**src/rtl/qeciphy_pkg.sv**
```systemverilog
// qeciphy_pkg: shared types and helpers for the QEC PHY clocking logic.
//   clk_ctrl_state_t : state encoding of the MMCM bring-up controller
//                      (exported on its debug `state` port).
//   cnt_width()      : bit width needed for a counter that must hold 0..v.
//   max_u()          : larger of two unsigned values.
package qeciphy_pkg;

    typedef enum logic [2:0] {
        IDLE     = 3'd0,
        RESET    = 3'd1,
        WAIT_CLK = 3'd2,
        SETTLE   = 3'd3,
        READY    = 3'd4,
        FAULT    = 3'd5
    } clk_ctrl_state_t;

    function automatic int unsigned max_u(input int unsigned a, input int unsigned b);
        return (a > b) ? a : b;
    endfunction

    // Never returns 0 so that a counter declared from it is always a legal vector.
    function automatic int unsigned cnt_width(input int unsigned v);
        return (v == 0) ? 1 : $clog2(v + 1);
    endfunction

endpackage

```
**src/rtl/qeciphy_bit_sync.sv**
```systemverilog
// qeciphy_bit_sync: two-flop synchroniser for a single level signal.
//   clk : destination clock
//   rst : synchronous active-high reset, clears both stages
//   d   : asynchronous input
//   q   : synchronised output (2 clk cycles of latency)
module qeciphy_bit_sync (
    input  logic clk,
    input  logic rst,
    input  logic d,
    output logic q
);

    logic meta;

    always_ff @(posedge clk) begin
        if (rst) begin
            meta <= 1'b0;
            q    <= 1'b0;
        end else begin
            meta <= d;
            q    <= meta;
        end
    end

endmodule

```
**src/rtl/qeciphy_clk_mmcm_ctrl.sv**
```systemverilog
// qeciphy_clk_mmcm_ctrl: bring-up and recovery sequencer for the MMCM.
// Runs on a free-running clock, pulses the MMCM reset, waits for the input
// clock to be present, lets the outputs settle, and re-issues reset when the
// input clock is lost.
//   clk               : free-running controller clock
//   rst               : synchronous active-high reset
//   enable            : request clocking; low forces IDLE and clears counts
//   input_clk_stopped : MMCM input-clock-lost flag (asynchronous)
//   mmcm_reset        : MMCM reset (registered)
//   clk_ready         : MMCM output clocks usable (registered)
//   fault             : retry budget exhausted (registered)
//   retry_count       : failed attempts since rst / enable low, saturating
//   state             : current FSM state, for debug
module qeciphy_clk_mmcm_ctrl
    import qeciphy_pkg::*;
#(
    parameter int unsigned RESET_PULSE_CYCLES = 16,
    parameter int unsigned SETTLE_CYCLES      = 4096,
    parameter int unsigned STOP_FILTER_CYCLES = 8,
    parameter int unsigned MAX_RETRIES        = 0
) (
    input  logic       clk,
    input  logic       rst,
    input  logic       enable,
    input  logic       input_clk_stopped,
    output logic       mmcm_reset,
    output logic       clk_ready,
    output logic       fault,
    output logic [7:0] retry_count,
    output logic [2:0] state
);

    localparam int unsigned TIMER_W = cnt_width(max_u(RESET_PULSE_CYCLES, SETTLE_CYCLES));
    localparam int unsigned FILT_W  = cnt_width(STOP_FILTER_CYCLES);
    localparam int unsigned FAIL_W  = cnt_width(MAX_RETRIES);

    localparam logic [TIMER_W-1:0] RESET_LAST  = TIMER_W'(RESET_PULSE_CYCLES - 1);
    localparam logic [TIMER_W-1:0] SETTLE_LAST = TIMER_W'(SETTLE_CYCLES - 1);
    localparam logic [FILT_W-1:0]  FILT_MAX    = FILT_W'(STOP_FILTER_CYCLES);
    localparam logic [FAIL_W-1:0]  FAIL_MAX    = FAIL_W'(MAX_RETRIES);

    // ------------------------------------------------------------------
    // Input conditioning
    // ------------------------------------------------------------------
    logic              stop_s;
    logic              stop_f;
    logic [FILT_W-1:0] filt_q;

    qeciphy_bit_sync u_stop_sync (
        .clk (clk),
        .rst (rst),
        .d   (input_clk_stopped),
        .q   (stop_s)
    );

    always_ff @(posedge clk) begin
        if (rst || !stop_s) begin
            filt_q <= '0;
        end else if (filt_q != FILT_MAX) begin
            filt_q <= filt_q + 1'b1;
        end
    end

    // Gated with stop_s so a stale saturated count cannot flag a loss on the
    // cycle the flag has already cleared.
    assign stop_f = stop_s && (filt_q == FILT_MAX);

    // ------------------------------------------------------------------
    // Sequencer
    // ------------------------------------------------------------------
    clk_ctrl_state_t     state_q, state_d;
    logic [TIMER_W-1:0]  timer_q, timer_d;
    logic [FAIL_W-1:0]   fail_q, fail_d;
    logic [7:0]          retry_q, retry_d;
    logic                fail_event;

    always_comb begin
        state_d    = state_q;
        timer_d    = timer_q;
        fail_d     = fail_q;
        retry_d    = retry_q;
        fail_event = 1'b0;

        if (!enable) begin
            state_d = IDLE;
            timer_d = '0;
            fail_d  = '0;
            retry_d = '0;
        end else begin
            unique case (state_q)
                IDLE: begin
                    state_d = RESET;
                    timer_d = '0;
                end
                RESET: begin
                    if (timer_q == RESET_LAST) begin
                        state_d = WAIT_CLK;
                        timer_d = '0;
                    end else begin
                        timer_d = timer_q + 1'b1;
                    end
                end
                WAIT_CLK: begin
                    if (!stop_s) begin
                        state_d = SETTLE;
                        timer_d = '0;
                    end else if (timer_q == SETTLE_LAST) begin
                        fail_event = 1'b1;
                    end else begin
                        timer_d = timer_q + 1'b1;
                    end
                end
                SETTLE: begin
                    // Loss outranks completion; a short blip only restarts.
                    if (stop_f) begin
                        fail_event = 1'b1;
                    end else if (stop_s) begin
                        timer_d = '0;
                    end else if (timer_q == SETTLE_LAST) begin
                        state_d = READY;
                        timer_d = '0;
                        fail_d  = '0;
                    end else begin
                        timer_d = timer_q + 1'b1;
                    end
                end
                READY: begin
                    if (stop_f) begin
                        fail_event = 1'b1;
                    end
                end
                FAULT: begin
                    state_d = FAULT;
                end
                default: begin
                    state_d = IDLE;
                    timer_d = '0;
                end
            endcase
        end

        if (fail_event) begin
            timer_d = '0;
            if (retry_q != 8'hFF) begin
                retry_d = retry_q + 8'd1;
            end
            if ((MAX_RETRIES != 0) && (fail_q == FAIL_MAX)) begin
                state_d = FAULT;
            end else begin
                state_d = RESET;
                if (MAX_RETRIES != 0) begin
                    fail_d = fail_q + 1'b1;
                end
            end
        end
    end

    // Outputs decode the next state so they move on the same edge as state.
    always_ff @(posedge clk) begin
        if (rst) begin
            state_q    <= IDLE;
            timer_q    <= '0;
            fail_q     <= '0;
            retry_q    <= '0;
            mmcm_reset <= 1'b1;
            clk_ready  <= 1'b0;
            fault      <= 1'b0;
        end else begin
            state_q    <= state_d;
            timer_q    <= timer_d;
            fail_q     <= fail_d;
            retry_q    <= retry_d;
            mmcm_reset <= (state_d == IDLE) || (state_d == RESET) || (state_d == FAULT);
            clk_ready  <= (state_d == READY);
            fault      <= (state_d == FAULT);
        end
    end

    assign retry_count = retry_q;
    assign state       = state_q;

endmodule

```
**config.mk**
```make
export PLATFORM = ihp-sg13g2
export DESIGN_NAME = qeciphy_clk_mmcm_ctrl
export DESIGN_NICKNAME = d
export VERILOG_FILES = /design/src/rtl/qeciphy_pkg.sv /design/src/rtl/qeciphy_bit_sync.sv /design/src/rtl/qeciphy_clk_mmcm_ctrl.sv
export SDC_FILE = /design/constraint.sdc
export NUM_CORES = 1
export LEC_CHECK = 0
export ABC_CLOCK_PERIOD_IN_PS = 1750
export BUFFER_PORTS_ARGS = -buffer_cell sg13g2_buf_2
export CORE_MARGIN = 20
export CORE_UTILIZATION = 40
export DETAILED_ROUTE_END_ITERATION = 7
export GPL_TIMING_DRIVEN = 0
export PLACE_DENSITY = 0.61
export SLEW_MARGIN = 20
export SYNTH_ARGS = -nofsm -noshare
export SYNTH_HDL_FRONTEND = slang
export SYNTH_SLANG_ARGS = --single-unit
```
**constraint.sdc**
```tcl
create_clock -name clk -period 1.75 [get_ports clk]
set_input_delay 0.0875 -clock clk [delete_from_list [all_inputs] [get_ports clk]]
set_output_delay 0.0875 -clock clk [all_outputs]
set_load 0.05 [all_outputs]
```
==> impl_metrics.env, run 1 <==
export IMPL_core_sq_mm=0.00801
export IMPL_ctsHtreeMaxLevel=3
export IMPL_syn2layout_area_growth_pct=19.8
export IMPL_ys_seq_area_share_pct=47.3
export IMPL_synth_common_cells="dfrbpq_1, nand2_1, nand2b_1"
export IMPL_initialDrtViolationCount=52
export IMPL_n_fill_cell=494
export IMPL_clk_pin_slew_worst_paths_ns=0.04
export IMPL_synth_simple_area_share_pct=30.7
export IMPL_drv_fanout=0
export IMPL_netlist_area_leader_share_pct=47.3
export IMPL_worstPathArrival_ns=1.67
export IMPL_yosys_area_top_type="dfrbpq_1"
export IMPL_synth_area_top_cells="dfrbpq_1, nand2b_1, a21oi_1"
export IMPL_die_y_microns=132
export IMPL_whs_ns=0.0784
export IMPL_p_switching_uw=223
export IMPL_grt_max_degree=9
export IMPL_fp_dieW_microns=132
export IMPL_routed_wl_microns=5850
export IMPL_ys_warn_count=1
export IMPL_grt_usage_pct=5.03
export IMPL_setup_violations=0
export IMPL_yosysMostFrequentCell="dfrbpq_1"
export IMPL_final_net_count=296
export IMPL_ctsRootBufferMaster="buf_4"
export IMPL_cp_max_fo=8
export IMPL_start_kind="register"
export IMPL_synth_area_sq_mm=0.00342
export IMPL_yosysUniqueCellTypes=30
export IMPL_num_rows=23
export IMPL_post_cts_resize_count=0
export IMPL_endpoint_kind="register"
export IMPL_io_pins=18
export IMPL_combPwrFrac_pct=3.0
export IMPL_peakVddDrop_v=0.00210
export IMPL_hold_violations=0
export IMPL_taps=0
export IMPL_dp_hpwl_microns=4390
export IMPL_synth_compound_area_share_pct=13.0
export IMPL_grt_overflow=0
export IMPL_syn_instance_count=218
export IMPL_cts_tree="built"
export IMPL_rsz0062_at_grt="false"
export IMPL_clock_sinks=33
export IMPL_start_util_pct=42.6
export IMPL_period_share_pct=89.1
export IMPL_ant_nets=0
export IMPL_synthMuxAreaShare_pct=1.59
export IMPL_p_int_uw=1240
export IMPL_gp_congestion=0.472
export IMPL_fin_skew_ns=0.00325
export IMPL_via_per_inst=5.43
export IMPL_swShare_pct=15.3
export IMPL_ctsLongestPathBuffers=2
export IMPL_clock_fmax_ghz=0.641
export IMPL_wl_per_cell_microns=19.7
export IMPL_grt_pass1_wl_microns=9810
export IMPL_insertedDiodeCount=0
export IMPL_numCtsBuffers=9
export IMPL_crit_required_ns=1.86
export IMPL_synth_comb_area_leader="simple AND/OR/NAND/NOR gates"
export IMPL_drc_errors=0
export IMPL_vias=1612
export IMPL_synth_area_per_cell_sq_um=15.7
export IMPL_fin_setup_tns_ns=0
export IMPL_report_final_slew_viol_count=0
export IMPL_drive_gt1_share_pct=10.8
export IMPL_pwr_density_cell_mw_per_mm2=357
export IMPL_tightest_slew_ns=0.343
export IMPL_portBuffers=17
export IMPL_clkPwrFrac_pct=27.0
export IMPL_power_leakage_uw=0.254
export IMPL_insertion_delay_ns=0.23
export IMPL_outcome="finished, final reports clean"
export IMPL_antenna_found_initial=0
export IMPL_critPathKind="register to register"
export IMPL_dieArea_sq_mm=0.0175
export IMPL_synth_xor_area_share_pct=1.70
export IMPL_hold_class="input port to register"
export IMPL_cap_violations=0
export IMPL_relSlewSlack_pct=86.3
export IMPL_p_seq_share_pct=70.0
export IMPL_grt_pass1_vias=1735
export IMPL_synth_seq_cells=33
export IMPL_post_route_min_period_ns=1.56
export IMPL_ys_flop_type="dfrbpq_1"
export IMPL_drt_first_pass_iters=4
power by group through the flow:
stage | clock [uW] | combinational [uW] | sequential, uW
finish | 394 | 44.2 | 1020
CTS | 409 | 43.8 | 1020
detailed placement | 0 | 40.8 | 1030
global route | 441 | 50.9 | 1020
global placement | 0 | 38.1 | 1030
floorplan | 0 | 27.4 | 1030
metal layers:
| metal | GRT usage [%] | part of all wire [%] | routed length [microns] |
|---|---|---|---|
| Metal2 | 12.5 | 54 | 3180 |
| Metal4 | 0 | 0.24 | 14 |
| Metal3 | 8.15 | 45 | 2660 |
| Metal5 | 0 | 0 | 0 |
through the flow:
step,setup slack (ns),total power (uW),util [%],cells,cell area [sq um]
2_1_floorplan,0.431,1060,-,250,3650
3_3_place_gp,0.307,1070,47.5,267,3800
3_5_place_dp,0.133,1070,48.3,276,3870
4_1_cts,0.121,1470,50.8,294,4070
5_1_grt,0.0121,1510,51.1,297,4090
6_report,0.191,1460,51.1,297,4090
cell type report:
type,instances,area [sq um],share of cell area [%]
tie,33,240,5.85
inverter,15,81.6,2.00
buffer,9,103,2.53
clock inverter,7,38.1,0.931
sequential,33,1620,39.5
timing repair buffer,31,274,6.70
multi-input combinational,160,1610,39.3
clock buffer,9,131,3.19
flip-flops by register name, indices dropped and copies added (netlist names):
name              count
clk_ready             1
fault                 1
filt_q                4
mmcm_reset            1
retry_count           8
state                 3
timer_q              13
u_stop_sync.meta      1
u_stop_sync.q         1
worst max-delay path: stages (launching register included):
cell      delay, ns
dfrbpq_1       0.18
buf_1          0.08
buf_1          0.16
nor2b_1        0.11
and2_1         0.11
a221oi_1       0.25
buf_4          0.18
buf_1          0.15
and2_1         0.15
a21oi_1        0.07
kinds of logic (layout without fill, tap and decap cells):
logic type	Yosys count	count (layout)
and+or+nand+nor	110	110
AOI/OAI and AO/OA	43	43
DFF	33	33
buffers and inverters	24	71
xor gates and xnor gates	4	4
muxes	3	3
other	1	33
timing repair:
action,CTS,global route
hold endpoints to repair,2,0
setup buffers,0,3
hold buffers,2,0
setup endpoints to repair,0,10
worst paths after layout:
path	start	end	slack, ns	cells after the start
max	state[2]$_SDFF_PP0_	timer_q[11]$_SDFFE_PP0P_	0.19	9
min	enable	retry_count[6]$_SDFF_PP0_	0.08	3
max reg2reg	state[2]$_SDFF_PP0_	timer_q[11]$_SDFFE_PP0P_	0.19	9
min reg2reg	u_stop_sync.meta$_SDFF_PP0_	u_stop_sync.q$_SDFF_PP0_	0.27	1
layout by cell type (no fill, tap or decap), types with 5 or more instances in the layout:
master,synthesis,routed
inv_1,15,22
buf_2,0,17
nor4_1,5,5
and2_1,6,6
tiehi,1,33
o21ai_1,15,15
a21o_1,5,5
buf_1,5,17
buf_4,3,12
and3_1,7,7
nor3_1,6,6
a21oi_1,15,15
nor2_1,11,11
nand3_1,14,14
nand2b_1,17,17
dfrbpq_1,33,33
nor2b_1,11,11
nand2_1,18,18
a221oi_1,6,6
Note: power is estimated with default switching activity, not from simulation.
==> inputs of run 2 (changes only) <==
--- a/config.mk
+++ b/config.mk
@@ -5,13 +5,13 @@
 export SDC_FILE = /design/constraint.sdc
 export NUM_CORES = 1
 export LEC_CHECK = 0
-export ABC_CLOCK_PERIOD_IN_PS = 1750
+export ABC_CLOCK_PERIOD_IN_PS = 1800
 export BUFFER_PORTS_ARGS = -buffer_cell sg13g2_buf_2
 export CORE_MARGIN = 20
 export CORE_UTILIZATION = 40
 export DETAILED_ROUTE_END_ITERATION = 7
 export GPL_TIMING_DRIVEN = 0
-export PLACE_DENSITY = 0.61
+export PLACE_DENSITY = 0.6
 export SLEW_MARGIN = 20
 export SYNTH_ARGS = -nofsm -noshare
 export SYNTH_HDL_FRONTEND = slang
==> constraint.sdc (replaced) <==
create_clock -name clk -period 1.8 [get_ports clk]
set_input_delay 0.09 -clock clk [delete_from_list [all_inputs] [get_ports clk]]
set_output_delay 0.09 -clock clk [all_outputs]
set_load 0.05 [all_outputs]
==> run 2 against run 1 <==
Cell count down 1.0%. Combinational power down 2%. Sequential share of layout area up 0.21 points. Fmax down 4.2%. Flip-flop and latch count unchanged. Count of clock-buffer cells in the layout unchanged.
==> impl_metrics.env, run 2 (synthesis gave the netlist of run 1 again) <==
export IMPL_outcome="finished, final reports clean"
export IMPL_via_per_inst=5.62
export IMPL_cpMostUsedCell="buf_1"
export IMPL_cap_violations=0
export IMPL_r2r_cells=9
export IMPL_io_pins=18
export IMPL_ctsHtreeMaxLevel=3
export IMPL_startpoint="state[2]$_SDFF_PP0_"
export IMPL_clock_sinks=33
export IMPL_start_kind="register"
export IMPL_report_final_slew_viol_count=0
export IMPL_path_cells="buf_1, buf_1, nor2b_1, and2_1, a221oi_1, buf_4, buf_1, and2_1, a21oi_1"
export IMPL_grt_pass1_wl_microns=9810
export IMPL_final_net_count=293
export IMPL_whs_ns=0.0996
export IMPL_initialDrtViolationCount=74
export IMPL_fp_dieW_microns=132
export IMPL_period_share_pct=90.4
export IMPL_endpoint_kind="register"
export IMPL_hold_class="input port to register"
export IMPL_ant_nets=0
export IMPL_routed_wl_microns=5850
export IMPL_antenna_found_initial=0
export IMPL_max_stage_delay_ns=0.27
export IMPL_cp_endpoint="timer_q[11]$_SDFFE_PP0P_"
export IMPL_ctsLongestPathBuffers=2
export IMPL_fin_setup_tns_ns=0
export IMPL_ctsRootBufferMaster="buf_4"
export IMPL_setup_violations=0
export IMPL_final_cell_mix="dfrbpq_1, tiehi, inv_1"
export IMPL_fin_ws_ns=0.172
export IMPL_drc_errors=0
export IMPL_insertedDiodeCount=0
export IMPL_wl_metal2_microns=3070
export IMPL_largest_register="timer_q"
export IMPL_taps=0
export IMPL_placedInstanceArea_sq_mm=0.00387
export IMPL_wl_metal4_microns=63
export IMPL_start_util_pct=42.6
export IMPL_dp_hpwl_microns=4490
export IMPL_fin_area_sq_mm=0.00407
export IMPL_relSlewSlack_pct=86.8
export IMPL_reg2reg_to="timer_q[11]$_SDFFE_PP0P_"
export IMPL_dieArea_sq_mm=0.0175
export IMPL_portBuffers=17
export IMPL_peakVddDrop_v=0.00315
export IMPL_worst_path_stages=9
export IMPL_metal3WireLength_microns=2720
export IMPL_wl_per_cell_microns=19.9
export IMPL_hold_violations=0
export IMPL_clock_fmax_ghz=0.614
export IMPL_die_y_microns=132
export IMPL_critPathKind="register to register"
export IMPL_dp_slack_ns=0.165
export IMPL_grt_pass1_vias=1737
export IMPL_critPathTopFamily="buffers and inverters"
export IMPL_drive_gt1_share_pct=10.9
export IMPL_crit_required_ns=1.89
export IMPL_critPathBufInv=4
export IMPL_largest_reg_flops=13
export IMPL_power_leakage_uw=0.254
export IMPL_core_sq_mm=0.00801
export IMPL_vias=1651
export IMPL_grt_max_degree=9
export IMPL_crit_path_top_delay_cell="a221oi_1"
export IMPL_cts_tree="built"
export IMPL_grt_usage_pct=4.97
export IMPL_num_rows=23
export IMPL_gp_congestion=0.471
export IMPL_cp_max_fo=8
export IMPL_cts_setup_buffers=0
export IMPL_rrSetupSlack_ns=0.17
export IMPL_insertion_delay_ns=0.22
export IMPL_drv_fanout=0
export IMPL_pwr_density_cell_mw_per_mm2=349
export IMPL_clk_pin_slew_worst_paths_ns=0.04
export IMPL_power_total_uw=1420
export IMPL_syn2layout_area_growth_pct=19.1
export IMPL_worstPathArrival_ns=1.72
export IMPL_numCtsBuffers=9
export IMPL_reg2reg_from="state[2]$_SDFF_PP0_"
export IMPL_grt_overflow=0
export IMPL_post_route_min_period_ns=1.63
export IMPL_tightest_slew_ns=0.332
export IMPL_fin_skew_ns=0.00388
export IMPL_rsz0062_at_grt="false"
export IMPL_drt_first_pass_iters=4
## run 2: cell count changes in the layout (fill, tap and decap cells not counted), sizes merged
cell and delta:
buf -3
## run 2: worst min-delay path, cell delays in order
cell and delay, ns:
buf_2 0.08, nand2b_1 0.07, a221oi_1 0.04
## run 2: repair_timing
action                                  CTS  global route
endpoints found under the hold margin     2             1
endpoints found under the setup margin    0             1
hold buffers                              1             1
gates resized for setup                   0             0
## run 2: through the flow
stage,util (%),instances
3_5_place_dp,48.3,276
2_1_floorplan,-,250
3_3_place_gp,47.5,267
6_report,50.8,294
4_1_cts,50.6,293
5_1_grt,50.8,294
## run 2: where the power goes
part	total, uW	switching, uW	internal, uW
Clock	386	191	195
Combinational	43.2	27.0	16.2
Sequential	993	2.47	990
## run 2: layer usage
metal	vias up	track usage, %	share of wire, %
Metal5	-	0	0
Metal4	0	0	1.1
Metal3	10	8.35	46
Metal2	736	12.0	52
Metal1	905	-	-
## run 2: worst min-delay path by stage
| stage | start | to | slack, ns | depth (start not counted) |
|---|---|---|---|---|
| after floorplan | rst | u_stop_sync.meta$_SDFF_PP0_ | 0.14 | 1 |
| after global routing | enable | retry_count[6]$_SDFF_PP0_ | 0.09 | 3 |
| after detailed placement | rst | u_stop_sync.q$_SDFF_PP0_ | 0.24 | 2 |
| after global placement | rst | u_stop_sync.q$_SDFF_PP0_ | 0.23 | 2 |
| after CTS | input_clk_stopped | u_stop_sync.meta$_SDFF_PP0_ | 0.006 | 2 |
| final | enable | retry_count[6]$_SDFF_PP0_ | 0.1 | 3 |
## run 2: layout make-up
| type | instances | area, sq um |
|---|---|---|
| fillers | 504 | 3940 |
| inverters | 15 | 81.6 |
| clock buffers | 9 | 131 |
| tie cells | 33 | 240 |
| plain buffers | 9 | 103 |
| multi-input cells | 160 | 1610 |
| clock inverters | 7 | 38.1 |
| flip-flops and latches | 33 | 1620 |
| repair buffers | 28 | 252 |
==> inputs of run 3 (changes only) <==
--- a/config.mk
+++ b/config.mk
@@ -7,7 +7,6 @@
 export LEC_CHECK = 0
 export ABC_CLOCK_PERIOD_IN_PS = 1800
 export BUFFER_PORTS_ARGS = -buffer_cell sg13g2_buf_2
-export CORE_MARGIN = 20
 export CORE_UTILIZATION = 40
 export DETAILED_ROUTE_END_ITERATION = 7
 export GPL_TIMING_DRIVEN = 0
==> run 3 against run 2 <==
Non-clock buffer count stayed put. Clock skew is 0.0054 ns higher. Sequential power hardly changed. Hold slack worse by 0.014 ns. Largest power group unchanged. Count of clock-buffer cells in the layout stayed put. First-iteration DRC count is 35% higher. Worst setup slack worse by 0.017 ns. Cell count stayed put. Flip-flop and latch count stayed put.
==> impl_metrics.env, run 3 (synthesis gave the netlist of run 1 again) <==
export IMPL_cp_max_fo=8
export IMPL_report_final_slew_viol_count=0
export IMPL_taps=0
export IMPL_final_cell_mix="dfrbpq_1, tiehi, inv_1"
export IMPL_cap_violations=0
export IMPL_syn2layout_area_growth_pct=19.1
export IMPL_pwr_density_cell_mw_per_mm2=349
export IMPL_start_kind="register"
export IMPL_drt_first_pass_iters=4
export IMPL_dp_cells=276
export IMPL_insertion_delay_ns=0.23
export IMPL_outcome="finished, final reports clean"
export IMPL_n_fill_cell=510
export IMPL_drc_errors=0
export IMPL_grt_pass1_vias=1727
export IMPL_path_cells="nand3_1, nor4_2, a221oi_1, buf_4, buf_1, and2_1, nor3_2"
export IMPL_cts_tree="built"
export IMPL_grt_max_degree=9
export IMPL_post_route_min_period_ns=1.64
export IMPL_die_y_microns=127
export IMPL_period_share_pct=91.4
export IMPL_via_per_inst=5.63
export IMPL_io_pins=18
export IMPL_ctsHtreeMaxLevel=3
export IMPL_crit_path_top_delay_cell="nor4_2"
export IMPL_final_net_count=293
export IMPL_ctsRootBufferMaster="buf_4"
export IMPL_largest_register="timer_q"
export IMPL_fin_cells=294
export IMPL_ctsLongestPathBuffers=2
export IMPL_critPathTopFamily="simple AND/OR/NAND/NOR gates"
export IMPL_drv_fanout=0
export IMPL_grt_pass1_wl_microns=9760
export IMPL_num_rows=24
export IMPL_tightest_slew_ns=0.366
export IMPL_critPathKind="register to register"
export IMPL_cts_setup_buffers=0
export IMPL_power_leakage_uw=0.280
export IMPL_ant_nets=0
export IMPL_core_sq_mm=0.00836
export IMPL_dieArea_sq_mm=0.0162
export IMPL_largest_reg_flops=13
export IMPL_gp_congestion=0.452
export IMPL_grt_overflow=0
export IMPL_routed_wl_microns=5770
export IMPL_start_util_pct=40.9
export IMPL_portBuffers=17
export IMPL_drive_gt1_share_pct=10.9
export IMPL_initialDrtViolationCount=100
export IMPL_hold_violations=0
export IMPL_clock_fmax_ghz=0.608
export IMPL_peakVddDrop_v=0.00241
export IMPL_crit_required_ns=1.89
export IMPL_critPathBufInv=2
export IMPL_fin_skew_ns=0.00928
export IMPL_numCtsBuffers=9
export IMPL_worstPathArrival_ns=1.74
export IMPL_setup_violations=0
export IMPL_clock_sinks=33
export IMPL_antenna_found_initial=0
export IMPL_vias=1655
export IMPL_hold_class="input port to register"
export IMPL_endpoint_kind="register"
export IMPL_rsz0062_at_grt="false"
export IMPL_dp_hpwl_microns=4320
export IMPL_max_stage_delay_ns=0.30
export IMPL_relSlewSlack_pct=85.4
export IMPL_fin_setup_tns_ns=0
export IMPL_grt_usage_pct=5.38
export IMPL_fp_dieW_microns=127
export IMPL_insertedDiodeCount=0
export IMPL_clk_pin_slew_worst_paths_ns=0.04
export IMPL_wl_per_cell_microns=19.6
==> run 3: cell counts in the layout (fill, tap and decap cells not counted) <==
No cell type changed its count.
==> run 3: tightest hold or removal path, cell delays in order <==
cell      delay [ns]
buf_2           0.08
nand2b_1        0.07
a221oi_1        0.04
==> run 3: power breakdown <==
| group | switching, uW | total, uW | internal, uW |
|---|---|---|---|
| logic | 27.0 | 43.2 | 16.2 |
| registers | 2.43 | 993 | 991 |
| clock network | 189 | 384 | 195 |
| total | 219 | 1420 | 1200 |
==> run 3: what timing repair did <==
| action | CTS | global route |
|---|---|---|
| hold buffers | 2 | 0 |
| hold endpoints to repair | 1 | 0 |
| gates resized for setup | 0 | 0 |
==> run 3: final timing paths <==
path | startpoint | end | slack (ns) | cells after the start
worst max-delay path | timer_q[0]$_SDFFE_PP0P_ | timer_q[10]$_SDFFE_PP0P_ | 0.16 | 7
worst max register to register | timer_q[0]$_SDFFE_PP0P_ | timer_q[10]$_SDFFE_PP0P_ | 0.16 | 7
worst min register to register | u_stop_sync.meta$_SDFF_PP0_ | u_stop_sync.q$_SDFF_PP0_ | 0.26 | 1
worst min-delay path | enable | retry_count[6]$_SDFF_PP0_ | 0.09 | 3
==> run 3: final cells by class <==
class / count / area (sq um) / share of cell area [%]
sequential: 33 / 1620 / 39.7
multi-input combinational: 160 / 1610 / 39.5
timing repair buffer: 28 / 252 / 6.20
tie: 33 / 240 / 5.88
clock buffer: 9 / 131 / 3.21
buffer: 9 / 103 / 2.54
inverter: 15 / 81.6 / 2.01
clock inverter: 7 / 38.1 / 0.936
==> run 3: per-stage QoR <==
stage	setup WS (ns)	hold slack, ns	utilization, %	area, sq um	total power [uW]
finish	0.155	0.0854	48.7	4070	1420
global route	0.0106	0.0850	48.7	4070	1480
CTS	0.178	0.0817	48.7	4070	1440
detailed placement	0.197	0.241	46.3	3870	1040
global placement	0.355	0.240	45.5	3800	1040
floorplan	0.481	0.143	-	3650	1030
==> run 3: per-layer routing <==
metal	part of all wire [%]	vias up	global-route usage (%)	wire length, microns
Metal5	0	-	0	0
Metal4	0.76	0	0	44
Metal3	44	12	8.14	2520
Metal2	55	740	14.1	3200
Metal1	-	903	-	-
